[src/rtl/dcp_serializer.sv]
// dcp_serializer: wide-to-narrow Decoupled down-converter, emits lanes LSB-first.
// Define DCP_SER_FRMCNT_EN to build the saturating emitted-frame counter on oFrmCnt.
module dcp_serializer #(
    parameter int IN_W = 32,
    parameter int OUT_W = 8,
    localparam int RATIO = IN_W / OUT_W,
    localparam int LW = (RATIO > 1) ? $clog2(RATIO) : 1
) (
    input  logic              iClk,
    input  logic              iRst,
    input  logic              iDcpIn_Vld,
    output logic              iDcpIn_Rdy,
    input  logic [IN_W+LW:0]  iDcpIn_Pld,
    output logic              oDcpOut_Vld,
    input  logic              oDcpOut_Rdy,
    output logic [OUT_W:0]    oDcpOut_Pld,
    input  logic              iFlush,
    output logic              oBusy,
    output logic [15:0]       oFrmCnt
);
    typedef enum logic {IDLE, SHIFT} state_t;
    state_t            r_state;
    logic [LW-1:0]     r_cnt;
    logic [LW-1:0]     r_lim;
    logic [IN_W-1:0]   r_held;
    logic              r_last;
    logic              w_in_last;
    logic [LW-1:0]     w_lanes;
    logic [LW-1:0]     w_lim;
    logic              w_fin;
    logic              w_hs;
    logic              w_acc;
    assign w_in_last = iDcpIn_Pld[IN_W+LW];
    assign w_lanes = iDcpIn_Pld[IN_W +: LW];
    // Only a last word may end early; out-of-range lane counts clamp to a full word.
    assign w_lim = !w_in_last ? LW'(RATIO - 1) :
                   (32'(w_lanes) >= RATIO) ? LW'(RATIO - 1) : w_lanes;
    assign w_fin = r_cnt == r_lim;
    assign w_hs = oDcpOut_Vld && oDcpOut_Rdy;
    assign iDcpIn_Rdy = !iRst && !iFlush && (r_state == IDLE || (oDcpOut_Rdy && w_fin));
    assign w_acc = iDcpIn_Vld && iDcpIn_Rdy;
    assign oDcpOut_Vld = r_state == SHIFT;
    assign oBusy = r_state == SHIFT;
    assign oDcpOut_Pld = {r_last && w_fin, r_held[32'(r_cnt) * OUT_W +: OUT_W]};
    always_ff @(posedge iClk or posedge iRst) begin
        if (iRst) begin
            r_state <= IDLE;
            r_cnt <= '0;
            r_lim <= '0;
            r_held <= '0;
            r_last <= 1'b0;
        end else if (iFlush) begin
            r_state <= IDLE;
            r_cnt <= '0;
        end else if (w_acc) begin
            r_state <= SHIFT;
            r_cnt <= '0;
            r_lim <= w_lim;
            r_held <= iDcpIn_Pld[IN_W-1:0];
            r_last <= w_in_last;
        end else if (w_hs) begin
            if (w_fin) begin
                r_state <= IDLE;
                r_cnt <= '0;
            end else begin
                r_cnt <= r_cnt + 1'b1;
            end
        end
    end
`ifdef DCP_SER_FRMCNT_EN
    logic [15:0] r_frm;
    always_ff @(posedge iClk or posedge iRst) begin
        if (iRst)
            r_frm <= '0;
        else if (w_hs && oDcpOut_Pld[OUT_W] && r_frm != 16'hFFFF)
            r_frm <= r_frm + 16'd1;
    end
    assign oFrmCnt = r_frm;
`else
    assign oFrmCnt = 16'h0;
`endif
endmodule

[config.mk]
export PLATFORM = ihp-sg13g2
export DESIGN_NAME = dcp_serializer
export DESIGN_NICKNAME = d
export VERILOG_FILES = /design/src/rtl/dcp_serializer.sv
export SDC_FILE = /design/constraint.sdc
export NUM_CORES = 1
export LEC_CHECK = 0
export BUFFER_PORTS_ARGS = -buffer_cell sg13g2_buf_2
export CORE_AREA = 20 20 103 106
export DETAILED_ROUTE_END_ITERATION = 10
export DIE_AREA = 0 0 123 126
export PLACE_DENSITY_LB_ADDON = 0.15
export SLEW_MARGIN = 10
export SYNTH_ARGS = -nofsm -noshare
export SYNTH_HDL_FRONTEND = slang
export SYNTH_SLANG_ARGS = --single-unit
export TNS_END_PERCENT = 1
[constraint.sdc]
create_clock -name iClk -period 1.4 [get_ports iClk]
set_input_delay 0.28 -clock iClk [delete_from_list [all_inputs] [get_ports iClk]]
set_output_delay 0.28 -clock iClk [all_outputs]
set_load 0.02 [all_outputs]
[ihp-sg13g2_excerpts/config.mk]
# Excerpt of ihp-sg13g2/config.mk
# The design's config.mk overrides what is set with ?=.
export DONT_USE_CELLS += \
sg13g2_lgcp_1 \
sg13g2_sighold \
sg13g2_slgcp_1 \
sg13g2_dfrbp_2
export CORE_MARGIN ?= 17.5
export PLACE_DENSITY ?= 0.65
export MIN_ROUTING_LAYER    ?= Metal2
export MAX_ROUTING_LAYER    ?= Metal5
[ihp-sg13g2_excerpts/tech.lef]
# Excerpt of ihp-sg13g2/lef/sg13g2_tech.lef
LAYER Metal1
  TYPE ROUTING ;
  DIRECTION HORIZONTAL ;
  PITCH 0.42 ;
  WIDTH 0.16 ;
END Metal1
LAYER Metal2
  TYPE ROUTING ;
  DIRECTION VERTICAL ;
  PITCH 0.48 ;
  WIDTH 0.20 ;
END Metal2
LAYER Metal3
  TYPE ROUTING ;
  DIRECTION HORIZONTAL ;
  PITCH 0.42 ;
  WIDTH 0.20 ;
END Metal3
LAYER Metal4
  TYPE ROUTING ;
  DIRECTION VERTICAL ;
  PITCH 0.48 ;
  WIDTH 0.20 ;
END Metal4
LAYER Metal5
  TYPE ROUTING ;
  DIRECTION HORIZONTAL ;
  PITCH 0.42 ;
  WIDTH 0.20 ;
END Metal5
# Excerpt of ihp-sg13g2/lef/sg13g2_stdcell.lef
SITE CoreSite
  CLASS CORE ;
  SIZE 0.48 BY 3.78 ;
END CoreSite
[ihp-sg13g2_excerpts/setRC.tcl]
# Excerpt of ihp-sg13g2/setRC.tcl
# Resistance in kohm and capacitance in pF, per um of wire. Final timing uses extracted values instead.
set_layer_rc -layer Metal2 -resistance 2.53519E-03 -capacitance 1.69121E-04
set_layer_rc -layer Metal3 -resistance 1.54329E-03 -capacitance 1.82832E-04
set_layer_rc -layer Metal4 -resistance 6.31424E-04 -capacitance 1.66454E-04
set_layer_rc -layer Metal5 -resistance 6.84051E-04 -capacitance 8.57431E-05
set_wire_rc -signal -resistance 2.07259E-03 -capacitance 1.73072E-04
set_wire_rc -clock -resistance 2.48603E-03 -capacitance 1.44812E-04
[ihp-sg13g2_excerpts/cells.lib]
/* Parts of the Liberty data used for synthesis and timing (excerpt, values as in the source).
   Cells: for some kinds of gate, the type with the most instances after synthesis of run 1. Some
   cells of the worst setup path after synthesis of run 1 are included. Delay tables are given for
   some arcs of that path, cut to the rows and columns near its slews and loads. Where several
   tables fit an arc's edges, the slowest sets its delay; tables that set no delay on this path are
   left out. Further tables are examples, with their first few index points only. Other cells,
   attributes and tables are omitted. */
/* ihp-sg13g2/lib/sg13g2_stdcell_typ_1p20V_25C.lib */
library (sg13g2_stdcell_typ_1p20V_25C) {
  delay_model : table_lookup;
  capacitive_load_unit (1,pf);
  leakage_power_unit : "1pW";
  time_unit : "1ns";
  voltage_unit : "1V";
  nom_temperature : 25;
  nom_voltage : 1.2;
  operating_conditions (sg13g2_stdcell_typ_1p20V_25C) {
    process : 1;
    temperature : 25;
    voltage : 1.2;
  }
  power_lut_template (POWER_7x7ds1) {
    variable_1 : input_transition_time;
    variable_2 : total_output_net_capacitance;
  }
  lu_table_template (TIMING_DELAY_7x7ds1) {
    variable_1 : input_net_transition;
    variable_2 : total_output_net_capacitance;
  }
  power_lut_template (passive_POWER_7x1ds1) {
    variable_1 : input_transition_time;
  }
  cell (sg13g2_a21oi_1) {
    area : 9.072;
    cell_leakage_power : 114.477;
    pin (Y) {
      direction : "output";
      function : "!((A1*A2)+B1)";
    }
    pin (A1) {
      direction : "input";
      capacitance : 0.00301392;
      rise_capacitance : 0.00298592;
      fall_capacitance : 0.00304192;
    }
    pin (A2) {
      direction : "input";
      capacitance : 0.00304949;
      rise_capacitance : 0.00309582;
      fall_capacitance : 0.00300316;
    }
    pin (B1) {
      direction : "input";
      capacitance : 0.00287829;
      rise_capacitance : 0.0029488;
      fall_capacitance : 0.00280779;
    }
  }
  cell (sg13g2_buf_1) {
    area : 7.2576;
    cell_leakage_power : 110.317;
    pin (X) {
      direction : "output";
      function : "A";
      timing () {
        related_pin : "A";
        timing_sense : positive_unate;
        timing_type : combinational;
        cell_rise (TIMING_DELAY_7x7ds1) {
          index_1 ("0.0186, 0.0966");
          index_2 ("0.0648, 0.108");
          values ( \
            "0.230819, 0.350969", \
            "0.26469, 0.385024" \
          );
        }
      }
    }
    pin (A) {
      direction : "input";
      capacitance : 0.00226339;
      rise_capacitance : 0.00229273;
      fall_capacitance : 0.00223405;
    }
  }
  cell (sg13g2_dfrbpq_1) {
    area : 48.9888;
    cell_leakage_power : 510.516;
    pin (Q) {
      direction : "output";
      function : "IQ";
      timing () {
        related_pin : "CLK";
        timing_sense : non_unate;
        timing_type : rising_edge;
        cell_rise (TIMING_DELAY_7x7ds1) {
          index_1 ("0.0186, 0.0966");
          index_2 ("0.001, 0.0234, 0.039");
          values ( \
            "0.156312, 0.221556, 0.264872", \
            "0.193883, 0.259702, 0.303134" \
          );
        }
      }
    }
    pin (CLK) {
      direction : "input";
      capacitance : 0.00276968;
      rise_capacitance : 0.00296935;
      fall_capacitance : 0.00253673;
      internal_power () {
        rise_power (passive_POWER_7x1ds1) {
          index_1 ("0.0186, 0.0966");
          values ( \
            "0.0110468, 0.0106605" \
          );
        }
      }
    }
    pin (D) {
      direction : "input";
      capacitance : 0.00141962;
      rise_capacitance : 0.00140953;
      fall_capacitance : 0.00142972;
    }
    pin (RESET_B) {
      direction : "input";
      capacitance : 0.00508666;
      rise_capacitance : 0.00509659;
      fall_capacitance : 0.00507838;
    }
    ff (IQ,IQN) {
      clear : "RESET_B'";
      clocked_on : "CLK";
      next_state : "D";
    }
  }
  cell (sg13g2_mux2_1) {
    area : 18.144;
    cell_leakage_power : 246.339;
    pin (X) {
      direction : "output";
      function : "(!S*A0)+(S*A1)";
      internal_power () {
        related_pin : "S";
        rise_power (POWER_7x7ds1) {
          index_1 ("0.0186, 0.0966, 0.174");
          index_2 ("0.001, 0.0234");
          values ( \
            "0.00907677, 0.00945737", \
            "0.00898543, 0.00934673", \
            "0.00895423, 0.00924473" \
          );
        }
      }
    }
    pin (A0) {
      direction : "input";
      capacitance : 0.00278055;
      rise_capacitance : 0.00282301;
      fall_capacitance : 0.00273808;
    }
    pin (A1) {
      direction : "input";
      capacitance : 0.00288461;
      rise_capacitance : 0.0029269;
      fall_capacitance : 0.00284232;
    }
    pin (S) {
      direction : "input";
      capacitance : 0.00505031;
      rise_capacitance : 0.00509659;
      fall_capacitance : 0.00500403;
    }
  }
  cell (sg13g2_mux4_1) {
    area : 38.1024;
    pin (X) {
      direction : "output";
      function : "(A0*(!S0*!S1))+(A1*(S0*!S1))+(A2*(!S0*S1))+(A3*(S0*S1))";
      timing () {
        related_pin : "S0";
        timing_sense : negative_unate;
        timing_type : combinational;
        when : "(A2 * !A3 * S1)";
        cell_fall (TIMING_DELAY_7x7ds1) {
          index_1 ("0.174, 0.3294");
          index_2 ("0.001, 0.0234");
          values ( \
            "0.259685, 0.3404", \
            "0.296848, 0.377372" \
          );
        }
      }
    }
    pin (A0) {
      direction : "input";
      capacitance : 0.0027824;
      rise_capacitance : 0.00282588;
      fall_capacitance : 0.00273892;
    }
    pin (A1) {
      direction : "input";
      capacitance : 0.00275974;
      rise_capacitance : 0.00280055;
      fall_capacitance : 0.00271894;
    }
    pin (A2) {
      direction : "input";
      capacitance : 0.00278105;
      rise_capacitance : 0.0028228;
      fall_capacitance : 0.0027393;
    }
    pin (A3) {
      direction : "input";
      capacitance : 0.00284281;
      rise_capacitance : 0.00288339;
      fall_capacitance : 0.00280222;
    }
    pin (S0) {
      direction : "input";
      capacitance : 0.00824878;
      rise_capacitance : 0.00983066;
      fall_capacitance : 0.0066669;
    }
    pin (S1) {
      direction : "input";
      capacitance : 0.00501805;
      rise_capacitance : 0.0050733;
      fall_capacitance : 0.0049628;
    }
  }
  cell (sg13g2_nand2b_1) {
    area : 9.072;
    cell_leakage_power : 128.618;
    pin (Y) {
      direction : "output";
      function : "!(!A_N*B)";
    }
    pin (A_N) {
      direction : "input";
      capacitance : 0.00224218;
      rise_capacitance : 0.0022721;
      fall_capacitance : 0.00221226;
    }
    pin (B) {
      direction : "input";
      capacitance : 0.00302537;
      rise_capacitance : 0.00314371;
      fall_capacitance : 0.00290704;
    }
  }
}
== Word-level counts from Yosys, hierarchy flattened ==
Cells that the tools add are included.
Storage, ports and cells
  flip-flop bits (word level): 38
  latch bits: 0
  RAM bits: 0
  bits in read-only memories: 0
  input port bits: 40
  logic and storage cells: 32
  memories: 0
Cells by class
  add/subtract/negate cells: 1
  multiply operators: 0
  divide/modulo/power cells: 0
  order comparisons: 0
  eq/ne operators: 1
  shift-type cells: 1
  muxes and demuxes: 9
  bitwise gates (word level): 2
  reduce and logical (&&, ||, !) cells: 13
Operators by type and width (number)
  32-bit by 6-bit indexed part select with 8-bit output: 1
  2-bit 2-to-1 mux: 5
  1-bit logical AND: 6
  3-bit nonzero test: 2
  1-bit 2-to-1 mux: 4
  2-bit AND reduction: 2
  2-bit by 1-bit adder with 2-bit output, second input constant: 1
  2-bit equality test: 1
  1-bit logical NOT: 2
  1-bit inverter: 2
  1-bit logical OR: 1

== Depth between registers and ports, before layout ==
Gate-level depths: netlist of run 1.
  depth in word-level cells: 7
  mapped depth: 6
  mapped depth without buffers: 4

== Worst setup path after synthesis of run 1 ==
Ideal clock, no wire load.
  kind: register -> output
  start point: reg r_cnt[0]
  end point: out oDcpOut_Pld[0]
  data arrival time: 825 ps
  setup slack: 295 ps
  cell stages (with the launch flop): 3
  path buffers: 1
  cell sequence: dfrbpq_1 buf_1 mux4_1
Between the ends
  cells in the longest elaborated chain, start to end: 1
Ends and longest elaborated chain
  start: declaration: line 23  | logic [LW-1:0] r_cnt;
  start signal: assignment: line 66  | r_cnt <= r_cnt + 1'b1;
  32-bit by 6-bit indexed part select with 8-bit output: line 44  | assign oDcpOut_Pld = {r_last && w_fin, r_held[32'(r_cnt) * OUT_W +: OUT_W]};
  end: declaration: line 16  | output logic [OUT_W:0] oDcpOut_Pld,
No other way between the ends.

== Worst setup path in the final report of run 1 ==
  start point: reg r_lim[1]
  end point: out iDcpIn_Rdy
Between the ends
  cells in the longest elaborated chain, start to end: 4
Ends and longest elaborated chain
  start: declaration: line 24  | logic [LW-1:0] r_lim;
  start signal: assignment: line 58  | r_lim <= w_lim;
  2-bit equality test: line 38  | assign w_fin = r_cnt == r_lim;
  1-bit logical AND: line 40  | assign iDcpIn_Rdy = !iRst && !iFlush && (r_state == IDLE || (oDcpOut_Rdy && w_fin));
  1-bit logical OR: line 40
  1-bit logical AND: line 40
  end: declaration: line 12  | output logic iDcpIn_Rdy,
No other way between the ends.

== The excerpt's cells in the synthesized netlist of run 1 ==
Instances and area
  dfrbpq_1: number 38, area of all instances 1861.6 um^2
  mux2_1: number 35, area of all instances 635.0 um^2
  buf_1: number 19, area of all instances 137.9 um^2
  mux4_1: number 8, area of all instances 304.8 um^2
  nand2b_1: number 4, area of all instances 36.3 um^2
  a21oi_1: number 3, area of all instances 27.2 um^2
  other types (15): number 26, area of all instances 371.9 um^2
  total: number 133, area of all instances 3374.7 um^2

== Slew, load and delay along the worst setup path after synthesis of run 1 ==
Ideal clock, no wire load.
Start of the path
  kind: register -> output
  launch clock arrival: 0.0000 ns
Arc by arc
  dfrbpq_1: timing arc CLK -> Q, edges rise -> rise, input transition 0.0000 ns, fanout 4, output load 0.0136 pF, arc delay 0.1838 ns
  buf_1: timing arc A -> X, edges rise -> rise, input transition 0.0653 ns, fanout 10, output load 0.0752 pF, arc delay 0.2799 ns
  mux4_1: timing arc S0 -> X, edges rise -> fall, input transition 0.3126 ns, fanout 1, output load 0.0200 pF, arc delay 0.3612 ns
End of the path
  data arrival time: 0.8249 ns
  data required time: 1.1200 ns
  setup slack: 0.2951 ns

==> flow_summary_export.csv, run 1 <==
group,metric,value,unit
status,status,"completed",
worst_setup_path,path_cells,"xnor2_1 -> nand3_1 -> nand2_1 -> and2_1 -> buf_2",
logic_synthesis,synthTopCellsByArea,"dfrbpq_1, mux2_1, mux4_1",
clock_tree,cts-root-buf,"buf_4",
logic_synthesis,synth_compound_area_frac,0.01988,
worst_setup_path,crit_fanout,4,
min_path,hold_depth,2,
worst_setup_path,critPathKind,"reg2out",
placed_design,hpwl,4.982,mm
min_path,hp-class,"in2reg",
placed_design,gp_congestion,0.5670,
grt,grt_max_degree,9,
timing,finClkSkew,4.742,ps
worst_setup_path,crit_end,"iDcpIn_Rdy",
floorplan,num_tap_cells,0,
timing,min_period_over_period,0.9400,
worst_setup_path,cp_data_required_time,1120,ps
routing,avgRoutedWirePerCell,29.19,um
logic_synthesis,synthMuxAreaShare,0.2785,
floorplan,dieArea,15500,um2
routing,wl,6.071,mm
layout,fin_util,0.5806,
layout,nets,248,
worst_setup_path,critPathLaunch,"r_lim[1]",
timing,rsz0062_at_grt,"false",
logic_synthesis,ys.warnings.count,1,
logic_synthesis,avgSynthCellArea,25.37,um2
logic_synthesis,ys_seq_area_frac,0.5516,
routing,via_per_inst,5.534,
clock_tree,clockBufferDepth,2,
timing,tightestPinTransition,226.5,ps
timing,timing.fmax,759.9,MHz
floorplan,die_h,126,um
pwr,ir_worst_vdd,0.004254,V
timing,final.min_clock_period,1316,ps
layout,drive_above_1_share,0.3413,
routing,drtIter0Drc,45,
worst_setup_path,r2r_start,"r_lim[1]",
layout,syn_to_final_growth,18.12,%
timing,hold_viol_final,0,
timing,fin_hold_ws,201.2,ps
floorplan,core,6866,um2
logic_synthesis,synthCells,133,
grt,track_usage,0.05665,
grt,antenna_found_initial,0,
logic_synthesis,synth_comb_area_leader,"multiplexers",
routing,drcViolationCount,0,
floorplan,ios,68,
logic_synthesis,synth-seq-cells,38,
clock_tree,numCtsBuffers,9,
timing,slew_violations,0,
routing,route.vias.total,1151,
worst_setup_path,cp_slowest_stage_delay,220,ps
worst_setup_path,worstSetupPathDepth,5,
clock_tree,clk_latency,220,ps
timing,drv_fanout,0,
routing,dr.pass1.iters,3,
logic_synthesis,synthSimpleGateAreaFrac,0.04785,
logic_synthesis,yosysUniqueCellTypes,21,
logic_synthesis,yosysTopAreaCellShare,0.5516,
worst_setup_path,crit_arrival,1040,ps
clock_tree,cts_hold_buf,0,
layout,final_cells,208,
worst_setup_path,cp-end-kind,"output port",
clock_tree,cts_tree,"built",
pwr,p_total,2.699,mW
logic_synthesis,synth_xor_area_frac,0.008602,
floorplan,start_util,0.4915,
worst_setup_path,r2r_slack,180,ps
placed_design,io_buffers,51,
grt,grt_pass1_vias,1349,
floorplan,die_w,123,um
routing,ant_nets,0,
floorplan,rows,22,
clock_tree,numClockSinks,38,
layout,fillers,360,
grt,grt_pass1_wl,9.273,mm
pwr,power.static_leakage,205.5,nW
layout,final_common_cell,"buf_2",
logic_synthesis,yosys.area.top_type,"dfrbpq_1",
job,maxCapViolations,0,
timing,finalSetupViolations,0,
worst_setup_path,regToRegEndpoint,"r_held[21]",
layout,layout_common_cells,"buf_2, dfrbpq_1, mux2_1",
timing,slew_headroom,0.9097,
worst_setup_path,crit_path_start_kind,"register",
worst_setup_path,path_buf_inv,1,
clock_tree,clkTransAtPathRegs,40,ps
logic_synthesis,netlist_area,3375,um2
grt,grt_overflow,0,
pwr,power_density,677.2,nW/um2
clock_tree,htree_num_levels,3,
worst_setup_path,worst_path_max_delay_cell,"dfrbpq_1",
placed_design,dp_cells,195,
worst_setup_path,r2r_cells,6,
worst_setup_path,cp_top_family,"simple AND/OR/NAND/NOR gates",
timing,fin_tns_setup,0,ps
layout,n_antenna_cell,0,
[per-stage QoR]
stage	setup WS (ps)	cell area (um2)
6_report	84.01	3986
5_1_grt	0.6067	3986
4_1_cts	15.66	3968
3_5_place_dp	180.8	3825
3_3_place_gp	196.9	3825
2_1_floorplan	251.3	3484
[power breakdown]
group	switching, mW	total (mW)	internal, mW
Clock	0.233	0.473	0.239
Combinational	0.163	0.409	0.246
Sequential	0.0804	1.82	1.74
Total	0.477	2.70	2.22
[flip-flops by register name (all words and copies together) (netlist names)]
register,cells
r_held,32
r_cnt,2
r_last,1
oBusy,1
r_lim,2
[area by class of cell]
type	count	area, um2	share of cell area
Clock buffer	9	130.6	0.03277
Tie cell	16	116.1	0.02913
Timing Repair Buffer	72	658.6	0.1652
Multi-Input combinational cell	69	1198	0.3004
Clock inverter	2	10.89	0.002731
Inverter	2	10.89	0.002731
Sequential cell	38	1862	0.4670
[kinds of logic after synthesis]
family,count (synthesis)
AO/OA/AOI/OAI,6
XOR/XNOR,2
other,1
AND/OR/NAND/NOR,18
multiplexers,43
flip-flops,38
buffers and inverters,25
[timing repair]
action	in CTS	in global routing
endpoints found under the setup margin	2	4
setup buffers	0	2
resized for setup	1	2
pin swaps	0	3
hold endpoints to repair	0	0
gates cloned	0	0
[how the worst min path moves through the flow]
stage                    from         to  slack (ps)
detailed placement  r_held[0]  r_held[0]         310
finish                 iFlush      oBusy         200
global route           iFlush      oBusy         190
CTS                    iFlush      oBusy         190
global placement    r_held[3]  r_held[3]         310
floorplan              r_last     r_last         300
[routing by layer]
layer,routed length (um),up-vias,share of wire,GRT usage
Metal1,-,631,-,-
Metal2,3340,515,0.55,0.1426
Metal3,2696,5,0.44,0.09013
Metal4,34,0,0.0056,0.001240
Metal5,0,-,0,0
[cells in the mapped netlist (all sizes together)]
cell and instances:
dfrbpq 38, mux2 35, buf 23, mux4 8, a21oi 4, nand2b 4
and2 3, nand2 3, inv 2, nand3 2, nor2 2, nor2b 2
xnor2 2, a221oi 1, a22oi 1, nand3b 1, or3 1, tielo 1
No activity file was read; power rests on OpenSTA's default activity.
==> run 2: changes to the inputs <==
ABC_AREA = 1   (was default)
CORE_AREA = 20 20 102 105   (was 20 20 103 106)
DIE_AREA = 0 0 122 125   (was 0 0 123 126)
==> flow_summary_export.csv, run 2 <==
group,metric,value,unit
grt,grt_overflow,0,
grt,grt_pass1_vias,1496,
layout,drive_above_1_share,0.2813,
layout,nets,296,
layout,layout_common_cells,"buf_2, dfrbpq_1, o21ai_1",
worst_setup_path,regToRegEndpoint,"r_held[14]",
logic_synthesis,synth_common_cells,"dfrbpq_1, o21ai_1, mux2_1",
timing,slew_violations,0,
job,maxCapViolations,0,
floorplan,core,6477,um2
layout,final_common_cell,"buf_2",
grt,grt_max_degree,9,
placed_design,dp_cells,245,
logic_synthesis,avgSynthCellArea,18.06,um2
floorplan,dieArea,15250,um2
worst_setup_path,cp_data_required_time,1120,ps
floorplan,die_h,125,um
timing,fin_tns_setup,0,ps
routing,drtIter0Drc,90,
timing,final.min_clock_period,1347,ps
timing,rsz0062_at_grt,"false",
clock_tree,numCtsBuffers,9,
logic_synthesis,synthTopCellsByArea,"dfrbpq_1, mux2_1, o21ai_1",
clock_tree,numClockSinks,38,
placed_design,hpwl,5.497,mm
clock_tree,clockBufferDepth,2,
worst_setup_path,r2r_slack,150,ps
clock_tree,cts_hold_buf,0,
placed_design,gp_congestion,0.5641,
floorplan,rows,21,
pwr,power.static_leakage,180.5,nW
layout,largest_register_ffs,32,
layout,largest_register,"r_held",
grt,antenna_found_initial,0,
layout,final_cells,256,
logic_synthesis,netlist_area,3340,um2
floorplan,num_tap_cells,0,
floorplan,ios,68,
timing,min_period_over_period,0.9620,
logic_synthesis,synth-seq-cells,38,
worst_setup_path,crit_fanout,8,
layout,fillers,333,
routing,wl,6.664,mm
logic_synthesis,yosysTopAreaCellShare,0.5573,
timing,timing.fmax,742.5,MHz
clock_tree,htree_num_levels,3,
timing,slew_headroom,0.9149,
pwr,power_density,665.7,nW/um2
grt,track_usage,0.06223,
floorplan,start_util,0.5157,
routing,ant_nets,0,
clock_tree,cts_tree,"built",
routing,avgRoutedWirePerCell,26.03,um
worst_setup_path,cp-end-kind,"output port",
worst_setup_path,critPathKind,"reg2out",
logic_synthesis,ys_seq_area_frac,0.5573,
status,status,"completed",
timing,finalSetupViolations,0,
logic_synthesis,synthCells,185,
clock_tree,clk_latency,230,ps
clock_tree,clkTransAtPathRegs,40,ps
worst_setup_path,critPathLaunch,"r_cnt[0]",
worst_setup_path,r2r_cells,7,
logic_synthesis,yosys.area.top_type,"dfrbpq_1",
logic_synthesis,synth.most_common_cell,"dfrbpq_1",
floorplan,die_w,122,um
placed_design,io_buffers,51,
routing,via_per_inst,5.465,
pwr,ir_worst_vdd,0.004734,V
clock_tree,cts-root-buf,"buf_4",
worst_setup_path,crit_end,"oDcpOut_Pld[5]",
layout,top_regs,"r_held: 32 flops, r_cnt: 2 flops, r_lim: 2 flops",
logic_synthesis,yosysUniqueCellTypes,20,
timing,drv_fanout,0,
worst_setup_path,crit_path_start_kind,"register",
logic_synthesis,ys.warnings.count,1,
worst_setup_path,r2r_start,"r_cnt[0]",
grt,grt_pass1_wl,10.02,mm
routing,drcViolationCount,0,
worst_setup_path,crit_arrival,1070,ps
timing,tightestPinTransition,213.3,ps
layout,n_antenna_cell,0,
min_path,hp-class,"in2reg",
routing,dr.pass1.iters,4,
timing,hold_viol_final,0,
logic_synthesis,ys.flop_type,"dfrbpq_1",
routing,route.vias.total,1399,
layout,fin_util,0.6179,
timing,finClkSkew,6.423,ps
layout,syn_to_final_growth,19.83,%
[run 2: how the worst min path moves through the flow]
stage / startpoint / end / slack, ps / cells after the start
6_report: iFlush / oBusy / 220 / 2
5_1_grt: iFlush / oBusy / 210 / 2
4_1_cts: iFlush / oBusy / 220 / 2
3_5_place_dp: r_held[20] / r_held[20] / 290 / 2
3_3_place_gp: r_held[16] / r_held[16] / 280 / 2
2_1_floorplan: r_held[16] / r_held[16] / 270 / 2
[run 2: through the flow]
| stage | hold slack [ps] | power, mW | worst slack, ps | instance area, um2 |
|---|---|---|---|---|
| CTS | 219.1 | 2.685 | 10.20 | 3997 |
| global placement | 284.1 | 2.187 | 199.0 | 3854 |
| floorplan | 269.6 | 2.056 | 251.3 | 3449 |
| global route | 213.6 | 2.789 | 7.292 | 4003 |
| detailed placement | 285.1 | 2.207 | 129.7 | 3854 |
| finish | 222.1 | 2.665 | 53.17 | 4003 |
[run 2: logic make-up after synthesis]
logic type / synth area share
AO/OA/AOI/OAI: 0.1217
XOR/XNOR: 0.01304
flip-flops: 0.5573
other: 0.002173
AND/OR/NAND/NOR: 0.07822
buffers and inverters: 0.09723
multiplexers: 0.1304
[run 2: critical path, cell delays in order (launching register included)]
cell and delay (ps):
dfrbpq_2 220, inv_2 90, buf_8 100, buf_2 100, o21ai_1 80, o21ai_1 130, buf_2 130
[run 2: routing by layer]
layer	routed length, um	global-route usage
Metal5	0	0
Metal4	62	0
Metal3	3099	0.1036
Metal2	3502	0.1495
[run 2: what timing repair did]
| item | CTS | global route |
|---|---|---|
| endpoints found under the setup margin | 4 | 6 |
| resized for setup | 1 | 3 |
| setup buffers | 0 | 0 |
[run 2: power breakdown]
group	internal (mW)	switching (mW)
clock	0.239	0.234
sequential	1.72	0.0748
combinational	0.197	0.196
[run 2: final cells by class]
class,count,area (um2),area share
multi-input cells,103,1147,0.2865
tie cells,16,116.1,0.02901
inverters,16,90.72,0.02267
flip-flops and latches,38,1863,0.4655
repair buffers,72,644.1,0.1609
clock inverters,2,10.89,0.002720
clock buffers,9,130.6,0.03264
==> run 3: changes to the inputs <==
clock period = 1.5 ns   (was 1.4 ns; I/O delays follow)
==> flow_summary_export.csv, run 3 (synthesis gave the netlist of run 2 again) <==
group,metric,value,unit
status,status,"completed",
floorplan,rows,21,
placed_design,placed_area,3870,um2
placed_design,io_buffers,51,
layout,stdcell_area,4015,um2
worst_setup_path,path_cells,"inv_2 -> buf_2 -> buf_1 -> o21ai_1 -> o21ai_1 -> buf_2",
worst_setup_path,crit_fanout,7,
worst_setup_path,worst_path_max_delay_cell,"dfrbpq_2",
worst_setup_path,path_buf_inv,4,
pwr,sw_frac_of_total,0.1877,
worst_setup_path,crit_path_start_kind,"register",
routing,wl,6.402,mm
timing,min_period_over_period,0.9268,
pwr,clkPwrFrac,0.178,
timing,finClkSkew,6.586,ps
timing,slew_headroom,0.9098,
timing,hold_viol_final,0,
grt,track_usage,0.06087,
clock_tree,numCtsBuffers,9,
layout,final_common_cell,"buf_2",
clock_tree,htree_num_levels,3,
layout,top_regs,"r_held: 32 flops, r_cnt: 2 flops, r_lim: 2 flops",
grt,grt_pass1_wl,9.820,mm
grt,grt_overflow,0,
layout,nets,300,
timing,fin_tns_setup,0,ps
floorplan,core,6477,um2
clock_tree,ctsResizeCount,0,
clock_tree,clkTransAtPathRegs,40,ps
routing,wl_metal2,3.247,mm
routing,dr.pass1.iters,4,
timing,timing.fmax,719.3,MHz
worst_setup_path,critPathKind,"reg2out",
routing,route.vias.total,1392,
placed_design,gp_congestion,0.5646,
layout,syn_to_final_growth,20.21,%
timing,final.min_clock_period,1390,ps
routing,drtIter0Drc,44,
clock_tree,cts-root-buf,"buf_4",
routing,dr_wl_metal3,3.073,mm
floorplan,die_h,125,um
worst_setup_path,cp_slowest_stage_delay,210,ps
timing,finalSetupViolations,0,
floorplan,num_tap_cells,0,
worst_setup_path,cp-end-kind,"output port",
placed_design,hpwl,5.424,mm
timing,drv_fanout,0,
routing,avgRoutedWirePerCell,24.62,um
pwr,internal_power,2.015,mW
pwr,ir_worst_vdd,0.003539,V
routing,metal4WireLength,81,um
clock_tree,cts_hold_buf,0,
routing,top_layer,"Metal4",
floorplan,ios,68,
worst_setup_path,cp_top_family,"buffers and inverters",
worst_setup_path,crit_arrival,1090,ps
pwr,switching_power,0.4655,mW
layout,fillers,337,
pwr,power.static_leakage,177.6,nW
routing,ant_nets,0,
clock_tree,cts_tree,"built",
timing,rsz0062_at_grt,"false",
timing,slew_violations,0,
layout,layout_common_cells,"buf_2, dfrbpq_1, o21ai_1",
layout,largest_register,"r_held",
layout,drive_above_1_share,0.2615,
pwr,power_frac_seq,0.675,
grt,grt_max_degree,9,
pwr,power.share.combinational,0.147,
grt,antenna_found_initial,0,
layout,largest_register_ffs,32,
worst_setup_path,cp_data_required_time,1200,ps
floorplan,dieArea,15250,um2
timing,tightestPinTransition,226.2,ps
clock_tree,clk_latency,230,ps
grt,grt_pass1_vias,1516,
pwr,power_density,617.7,nW/um2
routing,drcViolationCount,0,
floorplan,die_w,122,um
clock_tree,clockBufferDepth,2,
min_path,hp-class,"in2reg",
layout,n_antenna_cell,0,
floorplan,start_util,0.5157,
clock_tree,post-cts-setup-buffers,0,
routing,via_per_inst,5.354,
job,maxCapViolations,0,
clock_tree,numClockSinks,38,
## run 3: cell types whose count changed in the layout (fill, tap and decap cells not counted)
cell,previous run,this run
inv_1,16,17
buf_1,13,20
inv_2,2,1
buf_8,1,0
buf_4,9,10
buf_2,58,55
## run 3: layer usage
layer	vias up	global-route usage
Metal1	766	-
Metal2	605	0.1392
Metal3	21	0.1070
Metal4	0	0
Metal5	-	0
## run 3: path summary, 6_finish.rpt
kind | from | to | slack [ps] | cells after the start
worst max register to register | r_cnt[0] | r_held[14] | 270 | 7
max in group asynchronous | iRst | r_held[6] | 700 | 4
min in group asynchronous | iRst | r_last | 340 | 2
worst min register to register | r_held[22] | r_held[22] | 300 | 2
worst max-delay path | r_cnt[0] | oDcpOut_Pld[0] | 110 | 6
worst min-delay path | iFlush | oBusy | 240 | 2
## run 3: cell type report
type / instances / area, um2 / share of cell area
Clock buffer: 9 / 130.6 / 0.03254
Clock inverter: 2 / 10.89 / 0.002711
Inverter: 16 / 88.91 / 0.02214
Multi-Input combinational cell: 103 / 1147 / 0.2856
Sequential cell: 38 / 1863 / 0.4641
Tie cell: 16 / 116.1 / 0.02892
Timing Repair Buffer: 76 / 658.6 / 0.1640
## run 3: power by group through the flow
stage	clock network, mW	logic, mW	registers, mW
floorplan	0	0.252	1.67
global route	0.496	0.400	1.69
CTS	0.453	0.366	1.68
finish	0.441	0.364	1.68
detailed placement	0	0.366	1.69
global placement	0	0.354	1.69
## run 3: stage by stage
| stage | setup slack, ps | hold slack (ps) | utilization | instances | power, mW |
|---|---|---|---|---|---|
| final | 109.7 | 244.0 | 0.6199 | 260 | 2.480 |
| after CTS | 13.99 | 240.0 | 0.6193 | 260 | 2.498 |
| after global placement | 287.7 | 284.6 | 0.5975 | 249 | 2.042 |
| after floorplan | 331.3 | 269.6 | - | 200 | 1.919 |
| after global routing | 17.80 | 234.0 | 0.6199 | 260 | 2.590 |
| after detailed placement | 244.5 | 290.2 | 0.5975 | 249 | 2.058 |
